File: config.mk
export PLATFORM = ihp-sg13g2
export DESIGN_NAME = div_unit
export DESIGN_NICKNAME = d
export VERILOG_FILES = /design/src/rtl/div_unit.sv
export SDC_FILE = /design/constraint.sdc
export NUM_CORES = 1
export LEC_CHECK = 0
export BUFFER_PORTS_ARGS = -buffer_cell sg13g2_buf_2
export CORE_AREA = 18 18 279 282
export CTS_CLUSTER_DIAMETER = 150
export DETAILED_ROUTE_END_ITERATION = 8
export DIE_AREA = 0 0 297 300
export GPL_ROUTABILITY_DRIVEN = 0
export GPL_TIMING_DRIVEN = 0
export SYNTH_ARGS = -nofsm -noshare
export SYNTH_HDL_FRONTEND = slang
export SYNTH_SLANG_ARGS = --single-unit
File: constraint.sdc
create_clock -name clk -period 3.99 [get_ports clk]
set_input_delay 0.9975 -clock clk [delete_from_list [all_inputs] [get_ports clk]]
set_output_delay 0.9975 -clock clk [all_outputs]
set_load 0.01 [all_outputs]
File: src/rtl/div_unit.sv
// Purpose : multi-cycle restoring divider for DIV/DIVU; result is {remainder, quotient}.
// Latency : 32 cycles from the accepting edge (1 cycle for divide-by-zero); result and ready registered.
// Backpressure: stallreq holds upstream while a request is pending; the result is held while start stays high.
//
// Ports:
//   clk, rst      - clock, synchronous active-high reset
//   start_i       - request, held until ready_o is seen
//   signed_div_i  - 1 = two's-complement divide, 0 = unsigned (sampled in IDLE)
//   annul_i       - abort an in-flight division, or block a start in IDLE
//   opdata1_i/2_i - dividend / divisor (sampled in IDLE)
//   result_o      - {remainder, quotient}
//   ready_o       - result valid
//   stallreq_o    - start_i & ~ready_o
module div_unit #(
    parameter int WIDTH = 32
) (
    input  logic               clk,
    input  logic               rst,
    input  logic               start_i,
    input  logic               signed_div_i,
    input  logic               annul_i,
    input  logic [WIDTH-1:0]   opdata1_i,
    input  logic [WIDTH-1:0]   opdata2_i,
    output logic [2*WIDTH-1:0] result_o,
    output logic               ready_o,
    output logic               stallreq_o
);

    localparam int CNT_W = $clog2(WIDTH);

    typedef enum logic [1:0] {
        S_IDLE,
        S_BYZERO,
        S_ON,
        S_END
    } state_t;

    state_t           state;
    logic [CNT_W-1:0] cnt;
    logic [WIDTH-1:0] rem;     // partial remainder
    logic [WIDTH-1:0] quo;     // dividend bits shift out the top, quotient bits shift in the bottom
    logic [WIDTH-1:0] dsr;     // divisor magnitude
    logic             neg_q;
    logic             neg_r;

    logic [WIDTH-1:0] a_abs;
    logic [WIDTH-1:0] b_abs;
    logic [WIDTH:0]   rem_sh;
    logic [WIDTH:0]   trial;
    logic             qbit;
    logic [WIDTH-1:0] rem_next;
    logic [WIDTH-1:0] quo_next;
    logic [WIDTH-1:0] q_fix;
    logic [WIDTH-1:0] r_fix;

    assign stallreq_o = start_i & ~ready_o;

    always_comb begin
        a_abs    = (signed_div_i && opdata1_i[WIDTH-1]) ? -opdata1_i : opdata1_i;
        b_abs    = (signed_div_i && opdata2_i[WIDTH-1]) ? -opdata2_i : opdata2_i;

        // One restoring step: the 33-bit shifted remainder can exceed the divisor
        // range, and the borrow out of the trial subtraction decides the quotient bit.
        rem_sh   = {rem, quo[WIDTH-1]};
        trial    = rem_sh - {1'b0, dsr};
        qbit     = ~trial[WIDTH];
        rem_next = qbit ? trial[WIDTH-1:0] : rem_sh[WIDTH-1:0];
        quo_next = {quo[WIDTH-2:0], qbit};

        // Quotient negative when signs differ; remainder follows the dividend.
        q_fix    = neg_q ? -quo_next : quo_next;
        r_fix    = neg_r ? -rem_next : rem_next;
    end

    always_ff @(posedge clk) begin
        if (rst) begin
            state    <= S_IDLE;
            cnt      <= '0;
            rem      <= '0;
            quo      <= '0;
            dsr      <= '0;
            neg_q    <= 1'b0;
            neg_r    <= 1'b0;
            result_o <= '0;
            ready_o  <= 1'b0;
        end else begin
            case (state)
                S_IDLE: begin
                    if (start_i && !annul_i) begin
                        rem   <= '0;
                        quo   <= a_abs;
                        dsr   <= b_abs;
                        neg_q <= signed_div_i & (opdata1_i[WIDTH-1] ^ opdata2_i[WIDTH-1]);
                        neg_r <= signed_div_i & opdata1_i[WIDTH-1];
                        cnt   <= '0;
                        state <= (opdata2_i == '0) ? S_BYZERO : S_ON;
                    end
                end

                S_BYZERO: begin
                    result_o <= '0;
                    ready_o  <= 1'b1;
                    state    <= S_END;
                end

                S_ON: begin
                    if (annul_i) begin
                        state <= S_IDLE;
                    end else begin
                        rem <= rem_next;
                        quo <= quo_next;
                        cnt <= cnt + 1'b1;
                        if (cnt == CNT_W'(WIDTH - 1)) begin
                            result_o <= {r_fix, q_fix};
                            ready_o  <= 1'b1;
                            state    <= S_END;
                        end
                    end
                end

                S_END: begin
                    if (!start_i) begin
                        result_o <= '0;
                        ready_o  <= 1'b0;
                        state    <= S_IDLE;
                    end
                end

                default: state <= S_IDLE;
            endcase
        end
    end

endmodule

==> impl_metrics.json, run 1 <==
{
  "core_sq_um": 68000,
  "wl_per_cell_microns": 28.7,
  "area_growth_pct": 19.9,
  "ys_ff_latch": 170,
  "cts.hold.buffers_added": 0,
  "synth_top_area_share_pct": 35.4,
  "syn_area_sq_um": 23600,
  "insertion_delay_ns": 0.38,
  "antenna_cells": 0,
  "synth_top_cell_by_area": "dfrbpq_1",
  "grt_pass1_wl_microns": 94400,
  "total_leakage_power_nw": 2600,
  "clk_pin_slew_ns": 0.03,
  "worst_path_most_repeated_cell": "buf_4",
  "worst_pin_slew_ns": 0.448,
  "drc": 0,
  "grt_overflow": 0,
  "clock_path_buffers": 3,
  "layout_min_cycle_time_ns": 3.77,
  "drv_fanout": 1,
  "htree_levels": 5,
  "grt_setup_unrepaired": "no",
  "status": "finished, violations left",
  "final_nets": 2283,
  "report.final.slew_viol_count": 0,
  "drive_gt1_share_pct": 11.2,
  "vias_per_cell": 5.96,
  "cts_made_buffers": 49,
  "die_w_microns": 297,
  "fillers": 4358,
  "cp-startpoint": "dsr[6]$_SDFFE_PP0P_",
  "cp_slowest_cell": "dfrbpq_1",
  "setup_ws_ns": 0.221,
  "power_mw": 5.00,
  "vias": 13246,
  "reg2reg_depth": 27,
  "synth_ff_type": "dfrbpq_1",
  "ys_seq_area_share_pct": 35.4,
  "whs_ns": 0.281,
  "routed_wl_microns": 63700,
  "worstReg2RegStart": "dsr[6]$_SDFFE_PP0P_",
  "synth_area_leaders": "dfrbpq_1 (35%), nor2_1 (7.9%), xnor2_1 (7.0%)",
  "dieArea_sq_um": 89100,
  "io_pins": 135,
  "dp.cells": 2156,
  "io_buffers": 125,
  "setup_viol": 0,
  "slowest_delay_ns": 0.21,
  "hp-class": "reg -> reg",
  "max-cap-violations": 0,
  "netlist_instances": 1771,
  "r2r_end": "result_o[63]$_SDFFE_PP0P_",
  "postRouteAntennaNets": 0,
  "grt_max_degree": 17,
  "setup.worst_path.start_class": "register",
  "fin_worst_skew_ns": 0.0117,
  "tapCellCount": 0,
  "fmaxAchievable_mhz": 265,
  "die_height_microns": 300,
  "grt_usage_pct": 9.25,
  "cp_data_required_time_ns": 4.25,
  "grt_pass1_vias": 13151,
  "ys_types": 38,
  "drt_first_pass_iters": 5,
  "dp_hpwl_microns": 52300,
  "powerDensity_nw_per_um2": 177,
  "r2r_slack_ns": 0.22,
  "cts_root_buf": "buf_8",
  "first_iter_violations": 717,
  "post-route-period-util_pct": 94.5,
  "failed_checks": "max-fanout violations",
  "avgSynthCellArea_sq_um": 13.3,
  "hold_violations": 0,
  "fin_cells": 2222,
  "place_ws_ns": -0.304,
  "start_util_pct": 34.6,
  "clock-sinks": 170,
  "arrival_ns": 4.02,
  "peakVddDrop_mv": 4.81,
  "worstSetupPathType": "reg -> reg",
  "end_kind": "register",
  "row_count": 69,
  "slew_headroom_pct": 82.1,
  "yosys_warnings": 1,
  "worstSetupEndpoint": "result_o[63]$_SDFFE_PP0P_",
  "crit_path_max_fanout": 8,
  "antenna_found_initial": 0,
  "tritoncts": "done"
}
## metal layers
layer / track usage, % / vias up / wire length (microns)
Metal1: - / 6769 / -
Metal2: 21.8 / 6075 / 31300
Metal3: 15.6 / 398 / 29800
Metal5: 0 / - / 18
Metal4: 0.185 / 4 / 2560
## state kept, by name (all words and copies together), names as in the netlist
register	flops
cnt	5
state	2
ready_o	1
neg_r	1
quo	32
neg_q	1
dsr	32
rem	32
result_o	64
## logic make-up (layout without fill, tap and decap cells)
kind of cell	Yosys count	count (layout)	share of synthesized area (%)
xor+xnor	175	175	10.8
other cells	1	170	0.0308
mux	9	9	0.693
flops	170	170	35.4
buf+inv	305	587	9.65
simple gates	742	742	27.4
compound gates	369	369	16.1
## critical path, delay by kind of cell, from the launching register on
kind                   cells  cell delay [ns]
buffers and inverters     12             1.46
and+or+nand+nor           11             1.45
AOI/OAI and AO/OA          3             0.38
DFF                        1             0.21
muxes                      1             0.14
## what timing repair did
| action | in CTS | in global routing |
|---|---|---|
| setup buffers | 2 | 5 |
| setup endpoints to repair | 13 | 19 |
| pin swaps | 1 | 2 |
| gates resized for setup | 4 | 10 |
## through the flow
step	instance area [sq um]	setup TNS, ns	util, %
after floorplan	24800	0	-
after global placement	25900	-0.451	38.1
after detailed placement	26600	-2.79	39.1
after CTS	28200	0	41.4
after global routing	28200	0	41.6
final	28200	0	41.6
## worst min path at each step
stage / startpoint / to / slack [ns] / depth (start not counted)
3_5_place_dp: result_o[29]$_SDFFE_PP0P_ / result_o[29]$_SDFFE_PP0P_ / 0.28 / 2
5_1_grt: result_o[52]$_SDFFE_PP0P_ / result_o[52]$_SDFFE_PP0P_ / 0.30 / 2
6_report: result_o[47]$_SDFFE_PP0P_ / result_o[47]$_SDFFE_PP0P_ / 0.28 / 2
3_3_place_gp: result_o[55]$_SDFFE_PP0P_ / result_o[55]$_SDFFE_PP0P_ / 0.27 / 2
2_1_floorplan: result_o[27]$_SDFFE_PP0P_ / result_o[27]$_SDFFE_PP0P_ / 0.29 / 2
4_1_cts: result_o[47]$_SDFFE_PP0P_ / result_o[47]$_SDFFE_PP0P_ / 0.29 / 2
## where the power goes
part           internal (mW)  switching [mW]
Clock                   1.20           0.602
Sequential              2.36         0.00894
Combinational          0.314           0.508
## final cells by class
| class | count | area [sq um] | share of cell area, % |
|---|---|---|---|
| Buffer | 232 | 1890 | 6.67 |
| Clock buffer | 49 | 1500 | 5.32 |
| Clock inverter | 10 | 54.4 | 0.193 |
| Inverter | 73 | 397 | 1.41 |
| Multi-Input combinational cell | 1295 | 13000 | 45.9 |
| Sequential cell | 170 | 8330 | 29.5 |
| Tie cell | 170 | 1230 | 4.37 |
| Timing Repair Buffer | 223 | 1880 | 6.66 |
## synthesized netlist by cell type (28+ instances only)
cell / number
nand2b_1: 44
and2_1: 29
nand3_1: 42
nor2_1: 256
buf_1: 190
o21ai_1: 127
xnor2_1: 113
nor3_1: 61
a221oi_1: 50
nand2_1: 142
a22oi_1: 65
xor2_1: 62
a21oi_1: 111
nor2b_1: 39
buf_2: 30
inv_1: 73
dfrbpq_1: 170
or2_1: 28
## cells in the final DEF (no fill, tap or decap), drive strengths merged, types with 28 or more instances in the layout
cell,n
nor2,257
tiehi,170
buf,504
dfrbpq,170
or2,28
a22oi,65
o21ai,127
nand3,42
and2,29
a221oi,50
nand2,143
inv,83
nor4,34
xor2,62
a21oi,112
xnor2,113
nor3,62
nor2b,42
nand2b,46
(Power assumes the default switching activity.)
==> inputs of run 2 (changes only) <==
CAP_MARGIN = 15   (was not set)
clock period = 3.5 ns   (was 3.99 ns; I/O delays follow)
==> impl_metrics.json, run 2 (synthesis gave the netlist of run 1 again) <==
{
  "clock_path_buffers": 3,
  "metal4_usage_pct": 0.185,
  "fillers": 4314,
  "hold_violations": 0,
  "vias": 13702,
  "fmaxAchievable_mhz": 285,
  "wl_metal2_microns": 32000,
  "postRouteAntennaNets": 0,
  "powerDensity_nw_per_um2": 199,
  "io_pins": 135,
  "grt_pass1_vias": 13201,
  "wl_metal4_microns": 3500,
  "drive_gt1_share_pct": 12.0,
  "area_growth_pct": 24.3,
  "status": "finished, violations left",
  "busiest_layer": "Metal2",
  "final_cell_mix": "buf_1 (368), nor2_1 (255), tiehi (170), dfrbpq_1 (161), buf_2 (157)",
  "drc": 0,
  "cp_slowest_cell": "or4_1",
  "antenna_cells": 0,
  "wl_per_cell_microns": 28.3,
  "post-route-period-util_pct": 100,
  "reg2reg_depth": 25,
  "setup_viol": 1,
  "io_buffers": 125,
  "insertion_delay_ns": 0.38,
  "use_metal2_pct": 21.9,
  "cp_data_required_time_ns": 3.76,
  "routed_wl_microns": 65800,
  "cts_root_buf": "buf_8",
  "grt_pass1_wl_microns": 94700,
  "layout_min_cycle_time_ns": 3.51,
  "worstReg2RegStart": "rem[7]$_SDFFE_PP0P_",
  "drv_fanout": 1,
  "end_kind": "register",
  "die_height_microns": 300,
  "grt_max_degree": 17,
  "slew_headroom_pct": 82.7,
  "vias_per_cell": 5.90,
  "row_count": 69,
  "worst_pin_slew_ns": 0.435,
  "cts_made_buffers": 49,
  "cts.hold.buffers_added": 0,
  "htree_levels": 5,
  "placed_cell_area_sq_um": 26600,
  "arrival_ns": 3.77,
  "report.final.slew_viol_count": 0,
  "r2r_slack_ns": -0.008,
  "clock-sinks": 170,
  "dp_hpwl_microns": 52300,
  "worst_path_most_repeated_cell": "buf_2",
  "final_common_cell": "buf_1",
  "core_sq_um": 68000,
  "finish.utilization_pct": 43.0,
  "wl_metal3_microns": 30300,
  "tritoncts": "done",
  "antenna_found_initial": 0,
  "regMostFlops": "result_o",
  "total_leakage_power_nw": 2550,
  "finalInstanceArea_sq_um": 29300,
  "die_w_microns": 297,
  "final_nets": 2382,
  "grt_usage_pct": 9.27,
  "first_iter_violations": 738,
  "setup.worst_path.start_class": "register",
  "hp-class": "reg -> reg",
  "worstSetupPathType": "reg -> reg",
  "largest_reg_flops": 64,
  "grt_overflow": 0,
  "use_metal3_pct": 15.7,
  "tapCellCount": 0,
  "failed_checks": "max-fanout violations, negative setup slack",
  "setup_ws_ns": -0.00772,
  "cp-startpoint": "rem[7]$_SDFFE_PP0P_",
  "worstSetupEndpoint": "result_o[62]$_SDFFE_PP0P_",
  "drt_first_pass_iters": 5,
  "peakVddDrop_mv": 4.43,
  "dieArea_sq_um": 89100,
  "crit_path_max_fanout": 8,
  "r2r_end": "result_o[62]$_SDFFE_PP0P_",
  "clk_pin_slew_ns": 0.03,
  "start_util_pct": 34.6,
  "grt_setup_unrepaired": "yes",
  "fin_worst_skew_ns": 0.0115,
  "slowest_delay_ns": 0.24,
  "max-cap-violations": 0
}
-- run 2: layout make-up --
type                    instances  area (sq um)  share of cell area (%)
plain buffers                 221          1780                    6.09
clock buffers                  49          1500                    5.14
clock inverters                10          54.4                   0.186
inverters                      73           397                    1.36
multi-input cells            1295         13000                    44.5
flip-flops and latches        170          8340                    28.5
tie cells                     170          1230                    4.22
repair buffers                333          2910                    9.95
-- run 2: report_power, final --
part	total [mW]	internal, mW	switching (mW)
clock	2.05	1.37	0.686
combinational	1.06	0.443	0.613
sequential	2.71	2.70	0.0137
-- run 2: worst min-delay path by stage --
stage	depth (start not counted)	from	endpoint	slack, ns
2_1_floorplan	2	result_o[27]$_SDFFE_PP0P_	result_o[27]$_SDFFE_PP0P_	0.29
3_3_place_gp	2	result_o[55]$_SDFFE_PP0P_	result_o[55]$_SDFFE_PP0P_	0.27
3_5_place_dp	2	result_o[29]$_SDFFE_PP0P_	result_o[29]$_SDFFE_PP0P_	0.28
4_1_cts	2	result_o[47]$_SDFFE_PP0P_	result_o[47]$_SDFFE_PP0P_	0.29
5_1_grt	2	result_o[52]$_SDFFE_PP0P_	result_o[52]$_SDFFE_PP0P_	0.30
6_report	2	result_o[47]$_SDFFE_PP0P_	result_o[47]$_SDFFE_PP0P_	0.28
-- run 2: worst max-delay path, delay by kind of cell (launching register included) --
kind | cells | cell delay, ns
compound gates | 4 | 0.63
flops | 1 | 0.17
buf+inv | 10 | 1.13
xor+xnor | 1 | 0.12
mux | 1 | 0.21
simple gates | 9 | 1.13
-- run 2: metrics by stage --
stage	hold slack (ns)	power (mW)	TNS [ns]	setup slack, ns	std cells
global placement	0.274	3.57	-4.40	-0.553	2065
detailed placement	0.277	3.62	-17.85	-0.742	2156
finish	0.280	5.82	-0.00772	-0.00772	2321
CTS	0.285	5.72	0	0.00168	2228
global route	0.299	6.03	-1.77	-0.205	2321
floorplan	0.287	3.36	0	0.143	1940
-- run 2: repair_timing --
| item | 4_1_cts | 5_1_grt |
|---|---|---|
| setup buffers | 13 | 104 |
| gates resized for setup | 19 | 49 |
| gates cloned | 0 | 0 |
| pin swaps | 3 | 37 |
| endpoints found under the setup margin | 46 | 42 |
-- run 2: per-layer routing --
layer   up-vias  part of all wire (%)
Metal1     6973                     -
Metal2     6236                    49
Metal4        9                   5.3
Metal3      484                    46
Metal5        -                  0.12
==> inputs of run 3 (changes only) <==
ABC_AREA = 1   (was not set)
CORE_AREA = 18 18 262 265   (was 18 18 279 282)
DIE_AREA = 0 0 280 283   (was 0 0 297 300)
==> impl_metrics.json, run 3 <==
{
  "synth-compound-area-share_pct": 22.8,
  "start_util_pct": 34.5,
  "die_height_microns": 283,
  "max-cap-violations": 0,
  "final_nets": 2444,
  "grt_setup_unrepaired": "yes",
  "worst_pin_slew_ns": 0.414,
  "ys_seq_area_share_pct": 40.3,
  "cp_top_family": "buffers and inverters",
  "area_growth_pct": 39.3,
  "grt_pass1_vias": 13485,
  "crit_buf_inv": 33,
  "hp-class": "reg -> reg",
  "synth_area_leaders": "dfrbpq_1 (40%), a21oi_1 (11%), nand2_1 (8.8%)",
  "report.final.slew_viol_count": 0,
  "synth_comb_area_leader": "simple AND/OR/NAND/NOR gates",
  "hold_violations": 0,
  "grt_usage_pct": 10.3,
  "synth-xor-area-share_pct": 4.71,
  "insertion_delay_ns": 0.38,
  "slew_headroom_pct": 83.5,
  "dieArea_sq_um": 79200,
  "grt_max_degree": 17,
  "powerDensity_nw_per_um2": 411,
  "finalInstanceArea_sq_um": 28800,
  "cts_root_buf": "buf_8",
  "tapCellCount": 0,
  "synth_top_cell_by_area": "dfrbpq_1",
  "drt_first_pass_iters": 5,
  "status": "finished, violations left",
  "post-route-period-util_pct": 127,
  "io_buffers": 133,
  "layout_min_cycle_time_ns": 4.44,
  "synth_top_area_share_pct": 40.3,
  "routed_wl_microns": 62100,
  "cp_slowest_cell": "dfrbpq_2",
  "ys_ff_latch": 170,
  "core_sq_um": 59800,
  "io_pins": 135,
  "cp_data_required_time_ns": 3.75,
  "vias_per_cell": 5.78,
  "setup_viol": 51,
  "fmaxAchievable_mhz": 225,
  "clock_path_buffers": 3,
  "grt_overflow": 0,
  "netlist_top_cells_count": "a21oi_1 (261), nand2_1 (249), o21ai_1 (192)",
  "end_kind": "register",
  "placed_cell_area_sq_um": 23700,
  "avgSynthCellArea_sq_um": 12.9,
  "worstSetupPathType": "reg -> reg",
  "setup_tns_ns": -27.28,
  "tritoncts": "done",
  "total_leakage_power_nw": 2080,
  "die_w_microns": 280,
  "yosysMostFrequentCell": "a21oi_1",
  "synthMuxAreaShare_pct": 0,
  "vias": 13789,
  "drv_fanout": 1,
  "fin_worst_skew_ns": 0.00720,
  "synthSimpleGateAreaFrac_pct": 24.5,
  "crit_path_max_fanout": 3,
  "antenna_cells": 0,
  "slowest_delay_ns": 0.19,
  "clock-sinks": 170,
  "clk_pin_slew_ns": 0.03,
  "row_count": 65,
  "syn_area_sq_um": 20600,
  "wl_per_cell_microns": 26.1,
  "regMostFlops": "result_o",
  "dp_hpwl_microns": 44600,
  "cts_made_buffers": 49,
  "yosys_warnings": 1,
  "drc": 0,
  "peakVddDrop_mv": 11.2,
  "failed_checks": "max-fanout violations, negative setup slack",
  "htree_levels": 5,
  "first_iter_violations": 1061,
  "postRouteAntennaNets": 0,
  "setup_ws_ns": -0.942,
  "antenna_found_initial": 0,
  "arrival_ns": 4.69,
  "worst_path_most_repeated_cell": "buf_1",
  "synth_ff_type": "dfrbpq_1",
  "drive_gt1_share_pct": 18.0,
  "ys_types": 31,
  "largest_reg_flops": 64,
  "grt_pass1_wl_microns": 93700,
  "final_common_cell": "buf_1",
  "netlist_instances": 1600,
  "final_cell_mix": "buf_1 (453), a21oi_1 (230), nand2_1 (220), o21ai_1 (192), tiehi (170)",
  "setup.worst_path.start_class": "register"
}
[run 3: final cells by class]
cell class / instances / area [sq um]
plain buffers: 86 / 677
inverters: 166 / 1020
clock buffers: 50 / 1510
fillers: 3677 / 31000
flip-flops and latches: 170 / 8340
tie cells: 170 / 1230
multi-input cells: 1177 / 11200
clock inverters: 10 / 54.4
repair buffers: 555 / 4670
[run 3: kinds of logic after synthesis]
| kind of cell | after synthesis |
|---|---|
| AND/OR/NAND/NOR | 609 |
| XOR/XNOR | 67 |
| AO/OA/AOI/OAI | 501 |
| flip-flops | 170 |
| other | 1 |
| buffers and inverters | 252 |
[run 3: power by group]
part	switching [mW]	internal [mW]	total [mW]
Combinational	3.68	2.79	6.47
Sequential	0.205	3.09	3.29
Clock	0.672	1.37	2.04
Total	4.56	7.24	11.8
[run 3: timing repair]
action	in CTS	in global routing
setup buffers	416	100
hold buffers	0	0
pin swaps	90	136
setup endpoints to repair	68	93
resized for setup	65	151
[run 3: final timing paths]
check,start,endpoint,slack [ns],cells past startpoint
max reg2reg,dsr[1]$_SDFFE_PP0P_,result_o[61]$_SDFFE_PP0P_,-0.94,51
max,dsr[1]$_SDFFE_PP0P_,result_o[61]$_SDFFE_PP0P_,-0.94,51
min,result_o[19]$_SDFFE_PP0P_,result_o[19]$_SDFFE_PP0P_,0.30,2
min reg2reg,result_o[19]$_SDFFE_PP0P_,result_o[19]$_SDFFE_PP0P_,0.30,2
[run 3: metal layers]
layer | wire length [microns] | GRT usage (%) | up-vias
Metal1 | - | - | 6862
Metal2 | 31200 | 25.7 | 6155
Metal3 | 24700 | 14.8 | 760
Metal4 | 6090 | 1.74 | 12
Metal5 | 60 | 0 | -
[run 3: stage by stage]
| stage | hold WS [ns] | util, % | cells | setup WS, ns | power [mW] |
|---|---|---|---|---|---|
| floorplan | 0.265 | - | 1769 | -0.142 | 6.23 |
| CTS | 0.289 | 47.5 | 2435 | -0.719 | 11.3 |
| detailed placement | 0.280 | 39.7 | 1982 | -1.15 | 7.39 |
| finish | 0.297 | 48.1 | 2384 | -0.942 | 11.8 |
| global route | 0.297 | 48.1 | 2384 | -1.22 | 12.6 |
| global placement | 0.276 | 38.7 | 1902 | -1.02 | 7.15 |
[run 3: worst register-to-register path, delay by kind of cell (launching register included)]
family	cells	stage delay, ns
compound gates	4	0.38
buf+inv	33	2.48
flops	1	0.19
simple gates	14	1.27
